[src/rtl/zp_pipe_pkg.sv]
// Shared types and constants for the pipeline hazard controller.
// sb_entry_t  : one in-flight scoreboard slot {v, rd, we, ld}.
// FWD_*       : EX operand-mux select encodings.
// SB_EX_IDX   : scoreboard index that corresponds to the EX stage.
// sb_match()  : RAW match of one slot against a source register.
package zp_pipe_pkg;

  // Widest register address the scoreboard can hold; narrower ports are zero-extended.
  localparam int unsigned RD_MAX_W = 8;

  typedef logic [RD_MAX_W-1:0] sb_rd_t;

  typedef struct packed {
    logic   v;
    sb_rd_t rd;
    logic   we;
    logic   ld;
  } sb_entry_t;

  localparam logic [1:0] FWD_RF  = 2'd0;
  localparam logic [1:0] FWD_MEM = 2'd1;
  localparam logic [1:0] FWD_WB  = 2'd2;
  localparam logic [1:0] FWD_RET = 2'd3;

  localparam int unsigned SB_EX_IDX = 0;

  localparam sb_entry_t SB_BUBBLE = '0;

  // x0 is hardwired to zero, so a write to it never creates a dependency.
  function automatic logic sb_match(sb_entry_t e, sb_rd_t rs, logic rs_used);
    return e.v & e.we & (e.rd != '0) & (e.rd == rs) & rs_used;
  endfunction

endpackage

[src/rtl/pipe_scoreboard.sv]
// In-flight destination scoreboard: a shift register of sb_entry_t, index 0 = EX,
// index Entries-1 = WB.
// Ports:
//   clk_i, reset_i          clock, synchronous active-high reset
//   shift_i                 advance all entries one stage toward WB
//   insert_i, ins_entry_i   on shift, load ins_entry_i into entry 0 (else a bubble)
//   rs1_i/rs2_i, use1_i/use2_i  source registers of the ID instruction
//   valid_o                 per-entry valid bits
//   ex_load_o               entry 0 holds a load
//   match1_o, match2_o      per-entry RAW match against rs1 / rs2
module pipe_scoreboard
  import zp_pipe_pkg::*;
#(
  parameter int unsigned Entries = 3
) (
  input  logic               clk_i,
  input  logic               reset_i,
  input  logic               shift_i,
  input  logic               insert_i,
  input  sb_entry_t          ins_entry_i,
  input  sb_rd_t             rs1_i,
  input  sb_rd_t             rs2_i,
  input  logic               use1_i,
  input  logic               use2_i,
  output logic [Entries-1:0] valid_o,
  output logic               ex_load_o,
  output logic [Entries-1:0] match1_o,
  output logic [Entries-1:0] match2_o
);

  sb_entry_t [Entries-1:0] sb_q, sb_d;

  always_comb begin
    sb_d = sb_q;
    if (shift_i) begin
      for (int i = int'(Entries) - 1; i > 0; i--) begin
        sb_d[i] = sb_q[i-1];
      end
      sb_d[0] = insert_i ? ins_entry_i : SB_BUBBLE;
    end
  end

  always_ff @(posedge clk_i) begin
    if (reset_i) begin
      sb_q <= '0;
    end else begin
      sb_q <= sb_d;
    end
  end

  for (genvar g = 0; g < int'(Entries); g++) begin : g_match
    assign valid_o[g]  = sb_q[g].v;
    assign match1_o[g] = sb_match(sb_q[g], rs1_i, use1_i);
    assign match2_o[g] = sb_match(sb_q[g], rs2_i, use2_i);
  end

  assign ex_load_o = sb_q[SB_EX_IDX].ld;

endmodule

[src/rtl/pipe_hazard_ctrl.sv]
// Hazard and flow controller for the in-order pipeline. Tracks in-flight
// destinations EX..WB, stalls the ID instruction on RAW hazards, flushes on
// taken branches and counts stall cycles.
// Build option: define HAZARD_FWD_EN to build operand forwarding; hazards are
// then limited to load-use and fwd_a_o/fwd_b_o carry registered EX mux selects.
// Ports:
//   clk_i, reset_i                  clock, synchronous active-high reset
//   id_*_i                          decoded fields of the instruction in ID
//   ex_br_taken_i                   branch/jump resolved taken in EX
//   stall_if_o, stall_id_o          hold PC+IF/ID, hold ID
//   bubble_ex_o, flush_ifid_o       NOP into ID/EX, invalidate IF/ID
//   fwd_a_o, fwd_b_o                registered EX operand source selects
//   inflight_o                      number of valid tracked entries
//   stall_cnt_o                     saturating stall-cycle counter
module pipe_hazard_ctrl
  import zp_pipe_pkg::*;
#(
  parameter int unsigned STAGES = 5,
  parameter int unsigned RA_W   = 5,
  parameter int unsigned CNT_W  = 16
) (
  input  logic                      clk_i,
  input  logic                      reset_i,
  input  logic                      id_valid_i,
  input  logic [RA_W-1:0]           id_rs1_i,
  input  logic [RA_W-1:0]           id_rs2_i,
  input  logic                      id_use1_i,
  input  logic                      id_use2_i,
  input  logic [RA_W-1:0]           id_rd_i,
  input  logic                      id_regwen_i,
  input  logic                      id_load_i,
  input  logic                      ex_br_taken_i,
  output logic                      stall_if_o,
  output logic                      stall_id_o,
  output logic                      bubble_ex_o,
  output logic                      flush_ifid_o,
  output logic [1:0]                fwd_a_o,
  output logic [1:0]                fwd_b_o,
  output logic [$clog2(STAGES)-1:0] inflight_o,
  output logic [CNT_W-1:0]          stall_cnt_o
);

  localparam int unsigned Entries = STAGES - 2;
  localparam int unsigned IcntW   = $clog2(STAGES);

  logic [Entries-1:0] valid, match1, match2;
  logic               ex_load;
  logic               hz_raw, hz, br, insert;
  sb_entry_t          ins_entry;
  logic [CNT_W-1:0]   stall_cnt_q, stall_cnt_d;

  assign ins_entry = '{v: 1'b1, rd: sb_rd_t'(id_rd_i), we: id_regwen_i, ld: id_load_i};

  // A taken branch kills the wrong-path ID instruction, so it never enters EX.
  assign insert = id_valid_i & ~hz_raw & ~ex_br_taken_i;

  pipe_scoreboard #(
    .Entries (Entries)
  ) u_scoreboard (
    .clk_i       (clk_i),
    .reset_i     (reset_i),
    .shift_i     (1'b1),
    .insert_i    (insert),
    .ins_entry_i (ins_entry),
    .rs1_i       (sb_rd_t'(id_rs1_i)),
    .rs2_i       (sb_rd_t'(id_rs2_i)),
    .use1_i      (id_use1_i),
    .use2_i      (id_use2_i),
    .valid_o     (valid),
    .ex_load_o   (ex_load),
    .match1_o    (match1),
    .match2_o    (match2)
  );

`ifdef HAZARD_FWD_EN
  // Only a load in EX cannot be forwarded in time.
  assign hz_raw = id_valid_i & ex_load & (match1[SB_EX_IDX] | match2[SB_EX_IDX]);

  logic [1:0] sel_a, sel_b;
  logic [1:0] fwd_a_q, fwd_a_d, fwd_b_q, fwd_b_d;

  // Where the producer sitting in entry idx will be during the consumer's EX cycle.
  function automatic logic [1:0] idx_code(int idx, logic ld);
    if (idx == 0) begin
      return ld ? FWD_RF : FWD_MEM;
    end else if (idx == 1) begin
      return FWD_WB;
    end else if ((STAGES > 4) && (idx == int'(STAGES) - 3)) begin
      return FWD_RET;
    end
    return FWD_RF;
  endfunction

  // Scan oldest to youngest so the nearest producer overwrites the rest.
  always_comb begin
    sel_a = FWD_RF;
    sel_b = FWD_RF;
    for (int i = int'(Entries) - 1; i >= 0; i--) begin
      if (match1[i]) sel_a = idx_code(i, ex_load);
      if (match2[i]) sel_b = idx_code(i, ex_load);
    end
    fwd_a_d = insert ? sel_a : FWD_RF;
    fwd_b_d = insert ? sel_b : FWD_RF;
  end

  always_ff @(posedge clk_i) begin
    if (reset_i) begin
      fwd_a_q <= FWD_RF;
      fwd_b_q <= FWD_RF;
    end else begin
      fwd_a_q <= fwd_a_d;
      fwd_b_q <= fwd_b_d;
    end
  end

  assign fwd_a_o = fwd_a_q;
  assign fwd_b_o = fwd_b_q;
`else
  // The regfile write lands at the end of WB, so every tracked entry is a hazard.
  assign hz_raw = id_valid_i & ((|match1) | (|match2));

  logic unused_ex_load;
  assign unused_ex_load = ex_load;

  assign fwd_a_o = FWD_RF;
  assign fwd_b_o = FWD_RF;
`endif

  // Combinational controls are forced quiet while reset is held.
  assign hz = hz_raw & ~reset_i;
  assign br = ex_br_taken_i & ~reset_i;

  assign stall_if_o   = hz & ~br;
  assign stall_id_o   = hz & ~br;
  assign bubble_ex_o  = hz | br;
  assign flush_ifid_o = br;

  always_comb begin
    stall_cnt_d = stall_cnt_q;
    if (stall_if_o && (stall_cnt_q != '1)) begin
      stall_cnt_d = stall_cnt_q + CNT_W'(1);
    end
  end

  always_ff @(posedge clk_i) begin
    if (reset_i) begin
      stall_cnt_q <= '0;
    end else begin
      stall_cnt_q <= stall_cnt_d;
    end
  end

  assign stall_cnt_o = stall_cnt_q;

  always_comb begin
    inflight_o = '0;
    for (int i = 0; i < int'(Entries); i++) begin
      inflight_o = inflight_o + IcntW'(valid[i]);
    end
  end

endmodule

[config.mk]
export PLATFORM = ihp-sg13g2
export DESIGN_NAME = pipe_hazard_ctrl
export DESIGN_NICKNAME = d
export VERILOG_FILES = /design/src/rtl/zp_pipe_pkg.sv /design/src/rtl/pipe_scoreboard.sv /design/src/rtl/pipe_hazard_ctrl.sv
export SDC_FILE = /design/constraint.sdc
export NUM_CORES = 1
export LEC_CHECK = 0
export ABC_CLOCK_PERIOD_IN_PS = 1600
export BUFFER_PORTS_ARGS = -buffer_cell sg13g2_buf_2
export CAP_MARGIN = 20
export CORE_ASPECT_RATIO = 1.25
export CORE_MARGIN = 20
export CORE_UTILIZATION = 46
export CTS_BUF_LIST = sg13g2_buf_8
export DETAILED_ROUTE_END_ITERATION = 16
export GPL_TIMING_DRIVEN = 1
export PLACE_DENSITY = 0.76
export SYNTH_ARGS = -nofsm -noshare
export SYNTH_HDL_FRONTEND = slang
export SYNTH_SLANG_ARGS = --single-unit
export TNS_END_PERCENT = 5
[constraint.sdc]
create_clock -name clk_i -period 1.6 [get_ports clk_i]
set_clock_uncertainty 0.1 [all_clocks]
set_input_delay 0.08 -clock clk_i [delete_from_list [all_inputs] [get_ports clk_i]]
set_output_delay 0.08 -clock clk_i [all_outputs]
set_load 0.03 [all_outputs]
==> results of run 1 <==
[cell type report]
class	instances	share of cell area [%]
clock inverter	3	0.331
timing repair buffer	69	12.9
sequential	37	36.7
inverter	13	1.43
clock buffer	9	4.30
multi-input combinational	169	38.1
tie	42	6.17
[through the flow]
stage | cell area, um^2 | worst slack (ns)
floorplan | 4130 | 0.0505
global placement | 4510 | 0.0399
detailed placement | 4510 | 0.0189
CTS | 4870 | 0.0189
global route | 4940 | -0.0566
finish | 4940 | 0.0886
[where the power goes]
part,switching (W),total (W),internal [W]
clock network,0.000241,0.000658,0.000417
registers,0.00000691,0.00127,0.00127
logic,0.0000676,0.000121,0.0000529
[layer usage]
metal | global-route usage, % | routed length (um)
Metal2 | 16.1 | 4160
Metal3 | 8.42 | 2760
Metal4 | 0 | 128
Metal5 | 0 | 0
[worst max path at each step]
| stage | start | endpoint | slack (ns) | depth (start not counted) |
|---|---|---|---|---|
| finish | u_scoreboard.valid_o[0] | stall_cnt_o[9] | 0.09 | 8 |
| global route | u_scoreboard.sb_q[24] | stall_cnt_o[9] | -0.06 | 8 |
| CTS | u_scoreboard.sb_q[13] | stall_if_o | 0.02 | 8 |
| detailed placement | u_scoreboard.sb_q[13] | stall_cnt_o[1] | 0.02 | 9 |
| global placement | u_scoreboard.sb_q[13] | stall_cnt_o[0] | 0.04 | 9 |
| floorplan | stall_cnt_o[1] | stall_cnt_o[11] | 0.05 | 7 |
[repair_timing]
item,in CTS,in global routing
hold buffers,6,0
gates resized for setup,3,7
setup endpoints to repair,2,21
pin swaps,1,3
endpoints found under the hold margin,6,0
setup buffers,2,2
[flip-flops by register name, summed over array words and instances (netlist names)]
name / count
u_scoreboard.valid_o: 3
u_scoreboard.sb_q: 18
stall_cnt_o: 16
[cells in the mapped netlist (all sizes together) (3+ instances only)]
master and count:
buf 15, nand4 3, inv 13, xor2 22
a21oi 12, a221oi 5, xnor2 6, or3 4
nand3 3, nand2 15, nor4 10, nor3 10
mux2 9, nor2b 18, and2 8, o21ai 7
dfrbpq 37, or2 8, nor2 20
[critical path, delay by kind of cell, from the launching register on]
kind	cells	cell delay, ns
multiplexers	1	0.20
AND/OR/NAND/NOR	4	0.55
flip-flops	1	0.23
AO/OA/AOI/OAI	2	0.23
buffers and inverters	1	0.09
[placed cells by master (no fill, tap or decap), drive strengths merged, types with 2 or more instances in the layout]
master / n
nand4: 3
mux2: 9
nor3: 10
nor4: 10
dlygate4sd3: 6
nor2: 20
and2: 8
a21oi: 12
xnor2: 6
o21ai: 7
tielo: 5
or2: 8
buf: 72
or4: 2
xor2: 22
dfrbpq: 37
a22oi: 2
nand3: 3
nand3b: 2
nor2b: 18
inv: 16
a221oi: 5
tiehi: 37
nand2: 15
or3: 4
[cells by family (layout without fill, tap and decap cells)]
logic type                Yosys count  after routing  synth area share [%]
AOI/OAI and AO/OA                  27             27                  7.28
xor gates and xnor gates           28             28                  10.6
buffers and inverters              28             94                  5.15
DFF                                37             37                  47.2
muxes                               9              9                  4.25
other                               2             42                 0.378
and+or+nand+nor                   105            105                  25.1
==> impl_metrics.py, run 1 <==
metrics = {
    "grt": {
        "groute.usage.overall_pct": 5.91,
        "grt_overflow": 0,
        "initial_antenna_violation_count": 0,
        "grt_first_pass_wirelength_um": 10900,
        "grt_start_max_net_pins": 9,
        "first_global_vias": 1793,
    },
    "synthesis": {
        "synth-seq-cells": 37,
        "yosys.area.top_type_share_pct": 47.2,
        "synth_warnings": 1,
        "synth.largest_area_cell": "sg13g2_dfrbpq_1",
        "ys_top_cells_by_area": "sg13g2_dfrbpq_1 (47%), sg13g2_xor2_1 (8.3%), sg13g2_mux2_1 (4.3%), sg13g2_nor2b_1 (4.3%), sg13g2_nor2_1 (3.6%)",
        "post_synth_inst_count": 236,
        "netlist_area_um2": 3840,
        "yosysUniqueCellTypes": 31,
        "postSynth.topFlopCell": "sg13g2_dfrbpq_1",
        "synth_area_per_cell_um2": 16.3,
        "synth.yosys.seq_area_share_pct": 47.2,
    },
    "die": {
        "design.portCount": 50,
        "fp.dieW_um": 122,
        "core.rowCount": 26,
        "well_tap_count": 0,
        "floorplan.initialDensity_pct": 48.2,
        "die-area_um2": 17300,
        "fp.coreArea_um2": 7970,
        "die_y_um": 142,
    },
    "clock_network": {
        "insertion_delay_ns": 0.17,
        "tritoncts_clock_tree": "built",
        "cts-root-buf": "sg13g2_buf_8",
        "clk_pin_slew_ns": 0.03,
        "tritoncts.num_buffers": 9,
        "clock_sinks": 37,
        "clock_tree.htree_level_count": 3,
        "cts.path.max_buffers": 2,
    },
    "setup_path": {
        "endpoint_kind": "flop",
        "reg2reg_slack_ns": 0.09,
        "reg2reg_from": "u_scoreboard.valid_o[0]",
        "slowest_stage_delay_cp_ns": 0.23,
        "signal_arrival_time_at_the_worst_endpoint_ns": 1.47,
        "critical_path_s_most_frequent_cell": "sg13g2_nor4_1",
        "critical_path_class": "reg2reg",
        "timing.critical_path.cells": "nand2_1, nor4_1, a22oi_1, a21oi_2, nor2_2, buf_1, nor4_1, mux2_1",
        "r2r_end": "stall_cnt_o[9]",
        "critical_path_required_ns": 1.55,
        "critical_path_peak_fanout": 4,
        "worst-r2r-cell-count": 8,
        "worstSetupStartpointType": "flop",
        "critPathSlowestCell": "sg13g2_dfrbpq_1",
    },
    "place": {
        "numPlacedInstances": 320,
        "dp.final_hpwl_um": 5550,
        "port_buffers": 43,
        "gp_congestion": 0.512,
    },
    "routing": {
        "detail_route.iter0.violations": 81,
        "detail_route.wirelength_um": 7050,
        "final_routed_drc_violation_total": 0,
        "detail_routed_via_count_per_cell": 5.14,
        "wire_per_inst_um": 20.6,
        "final_antenna_net_count": 0,
        "first_pass_iters": 4,
        "num_vias": 1758,
    },
    "final_layout": {
        "final.fill_count": 440,
        "syn_to_final_growth_pct": 28.6,
        "layout.area.seq_um2": 1810,
        "fin_util_pct": 61.9,
        "antenna_cells": 0,
        "final_net_count": 364,
        "drive_above_1_share_pct": 19.0,
        "final-instance-count-excl-fill": 342,
        "area_of_the_multi_input_gates_um2": 1880,
    },
    "sta": {
        "hold-worst-slack_ns": 0.0785,
        "setup_viol": 0,
        "fanout_violations": 0,
        "slew_headroom_pct": 91.1,
        "rsz0062_at_grt": "true",
        "worst_slew_pin_slew_ns": 0.223,
        "timing.setup.tns_ns": 0,
        "period_share_pct": 94.5,
        "timing_max_transition_violations_final": 0,
        "fin_crit_ns": 1.51,
        "max_clock_freq_mhz": 662,
        "hold_viol": 0,
    },
    "worst_hold_path": {
        "hold-path-endpoint": "stall_cnt_o[8]",
        "worst_hold_start": "reset_i",
        "min_path_cells": 3,
        "hold_class": "in2reg",
    },
    "outcome": {
        "run_status": "finished, final reports clean",
    },
    "power_and_ir_drop": {
        "max-vdd-ir-drop_mv": 4.49,
        "power_density_nw_per_um2": 415,
        "cellLeakagePower_nw": 210,
        "totalPowerFinal_w": 0.00205,
    },
    "job": {
        "number_of_max_capacitance_violations_reported": 0,
    },
}
No activity file was read; power rests on OpenSTA's default activity.
==> run 2, diff against run 1 <==
--- a/config.mk
+++ b/config.mk
@@ -6,15 +6,16 @@
 export NUM_CORES = 1
 export LEC_CHECK = 0
 export ABC_CLOCK_PERIOD_IN_PS = 1600
-export BUFFER_PORTS_ARGS = -buffer_cell sg13g2_buf_2
 export CAP_MARGIN = 20
 export CORE_ASPECT_RATIO = 1.25
 export CORE_MARGIN = 20
 export CORE_UTILIZATION = 46
 export CTS_BUF_LIST = sg13g2_buf_8
 export DETAILED_ROUTE_END_ITERATION = 16
+export DONT_BUFFER_PORTS = 1
 export GPL_TIMING_DRIVEN = 1
-export PLACE_DENSITY = 0.76
+export HOLD_SLACK_MARGIN = 0.02
+export PLACE_DENSITY = 0.69
 export SYNTH_ARGS = -nofsm -noshare
 export SYNTH_HDL_FRONTEND = slang
 export SYNTH_SLANG_ARGS = --single-unit
==> impl_metrics.py, run 2 (synthesis results as in run 1) <==
metrics = {
    "outcome": {
        "run_status": "finished, final reports clean",
    },
    "power_and_ir_drop": {
        "flop_pwr_share_pct": 62.4,
        "internal-power_w": 0.00173,
        "power_density_nw_per_um2": 427,
        "power.switching_fraction_pct": 15.3,
        "power_frac_comb_pct": 4.9,
        "max-vdd-ir-drop_mv": 3.37,
        "cellLeakagePower_nw": 221,
        "net-switching-power_w": 0.000311,
        "totalPowerFinal_w": 0.00204,
        "power_frac_clock_pct": 32.7,
    },
    "die": {
        "floorplan.initialDensity_pct": 48.2,
        "core.rowCount": 26,
        "die_y_um": 142,
        "well_tap_count": 0,
        "fp.coreArea_um2": 7970,
        "die-area_um2": 17300,
        "design.portCount": 50,
        "fp.dieW_um": 122,
    },
    "final_layout": {
        "antenna_cells": 0,
        "regMostFlops": "u_scoreboard.sb_q",
        "final_instance_area_um2": 4770,
        "most_common_cell_after_layout_fill_and_taps_aside": "sg13g2_tiehi",
        "area_of_the_multi_input_gates_um2": 1930,
        "largest_reg_flops": 18,
        "syn_to_final_growth_pct": 24.3,
        "final_net_count": 337,
        "final-instance-count-excl-fill": 315,
        "drive_above_1_share_pct": 11.1,
        "final.fill_count": 437,
        "most-common-layout-cells": "sg13g2_tiehi (37), sg13g2_dfrbpq_1 (32), sg13g2_buf_1 (28)",
        "layout.area.seq_um2": 1820,
    },
    "setup_path": {
        "worstSetupStartpointType": "flop",
        "signal_arrival_time_at_the_worst_endpoint_ns": 1.48,
        "worst-r2r-cell-count": 10,
        "critical_path_class": "reg2reg",
        "critPathSlowestCell": "sg13g2_dfrbpq_1",
        "worstPathBufferInverterCount": 3,
        "crit_path_start": "u_scoreboard.sb_q[14]",
        "endpoint_kind": "flop",
        "critical_path_s_most_frequent_cell": "sg13g2_buf_2",
        "critical_path_required_ns": 1.55,
        "timing.critical_path.cells": "buf_1, xor2_1, a221oi_1, a22oi_1, a21oi_2, nor2_2, buf_2, buf_2, nor3_1, mux2_1",
        "r2r_end": "stall_cnt_o[7]",
        "critical_path_peak_fanout": 4,
        "reg2reg_slack_ns": 0.07,
        "slowest_stage_delay_cp_ns": 0.20,
        "critical_path.endpoint": "stall_cnt_o[7]",
        "reg2reg_from": "u_scoreboard.sb_q[14]",
        "critical_path_cell_count": 10,
        "critPathTopFamily": "buffers and inverters",
    },
    "sta": {
        "hold-worst-slack_ns": 0.0853,
        "max_clock_freq_mhz": 654,
        "rsz0062_at_grt": "true",
        "setup_viol": 0,
        "slew_headroom_pct": 87.5,
        "timing_max_transition_violations_final": 0,
        "worst_slew_pin_slew_ns": 0.314,
        "fin_crit_ns": 1.53,
        "hold_viol": 0,
        "fanout_violations": 0,
        "period_share_pct": 95.6,
        "post_route_worst_setup_slack_ns": 0.0710,
    },
    "routing": {
        "route.metal4.wl_um": 224,
        "num_vias": 1660,
        "wire_per_inst_um": 23.6,
        "detail_routed_via_count_per_cell": 5.27,
        "first_pass_iters": 4,
        "detail_route.iter0.violations": 88,
        "detail_route.wirelength_um": 7430,
        "wirelength_metal2_um": 4450,
        "final_routed_drc_violation_total": 0,
        "final_antenna_net_count": 0,
        "detail_route_metal3_wl_um": 2750,
    },
    "place": {
        "gp_congestion": 0.495,
        "cell_area_reported_after_detailed_placement_um2": 4220,
        "dp.final_hpwl_um": 5500,
        "dp_slack_ns": -0.00250,
        "numPlacedInstances": 288,
        "port_buffers": 0,
    },
    "grt": {
        "groute.usage.overall_pct": 6.14,
        "grt_overflow": 0,
        "grt_start_max_net_pins": 39,
        "grt_first_pass_wirelength_um": 11100,
        "initial_antenna_violation_count": 0,
        "first_global_vias": 1632,
    },
    "clock_network": {
        "clock_tree.htree_level_count": 3,
        "tritoncts.num_buffers": 9,
        "cts.path.max_buffers": 2,
        "tritoncts_clock_tree": "built",
        "clock_sinks": 37,
        "insertion_delay_ns": 0.17,
        "clk_pin_slew_ns": 0.03,
        "cts-root-buf": "sg13g2_buf_8",
    },
    "job": {
        "number_of_max_capacitance_violations_reported": 0,
    },
    "worst_hold_path": {
        "hold_class": "in2reg",
    },
}
==> run 2: per-stage QoR <==
step,TNS (ns),util (%)
final,0,59.9
after detailed placement,-0.00250,52.9
after CTS,0,58.1
after global placement,0,52.9
after global routing,-0.112,59.9
after floorplan,0,-
==> run 2: cell type report <==
class | count | area share (%)
timing repair buffer | 42 | 8.75
sequential | 37 | 38.2
inverter | 13 | 1.48
clock inverter | 3 | 0.342
tie | 42 | 6.39
multi-input combinational | 169 | 40.4
clock buffer | 9 | 4.45
==> run 2: how the worst min path moves through the flow <==
stage                start                      end  slack, ns  cells past startpoint
2_1_floorplan  id_regwen_i     u_scoreboard.sb_q[1]       0.07                      1
3_3_place_gp       reset_i    u_scoreboard.sb_q[14]       0.06                      1
3_5_place_dp       reset_i    u_scoreboard.sb_q[14]       0.06                      1
4_1_cts            reset_i  u_scoreboard.valid_o[0]       0.05                      3
5_1_grt            reset_i  u_scoreboard.valid_o[0]       0.09                      3
6_report           reset_i  u_scoreboard.valid_o[0]       0.09                      3
==> run 2: worst min-delay path, cell delays in order <==
cell and delay (ns):
sg13g2_nor2_1 0.03, sg13g2_nand2_1 0.10, sg13g2_nor3_2 0.10
==> run 2: repair_timing <==
| item | in CTS | in global routing |
|---|---|---|
| hold buffers | 8 | 0 |
| hold endpoints to repair | 37 | 0 |
| pin swaps | 1 | 12 |
| setup buffers | 1 | 0 |
| resized for setup | 6 | 17 |
| endpoints found under the setup margin | 4 | 15 |
==> run 2: power groups by stage <==
stage                     logic [W]  registers, W  clock network, W
after floorplan           0.0000696       0.00128                 0
after global placement    0.0000673       0.00128                 0
after CTS                 0.0000920       0.00127          0.000686
after detailed placement  0.0000692       0.00128                 0
final                     0.0000994       0.00127          0.000665
after global routing       0.000109       0.00127          0.000725
==> run 2: routing by layer <==
| layer | vias to the layer above | share of wire [%] | track usage, % |
|---|---|---|---|
| Metal1 | 931 | - | - |
| Metal2 | 695 | 60 | 17.8 |
| Metal3 | 34 | 37 | 7.89 |
| Metal4 | 0 | 3.0 | 0.0275 |
| Metal5 | - | 0 | 0 |
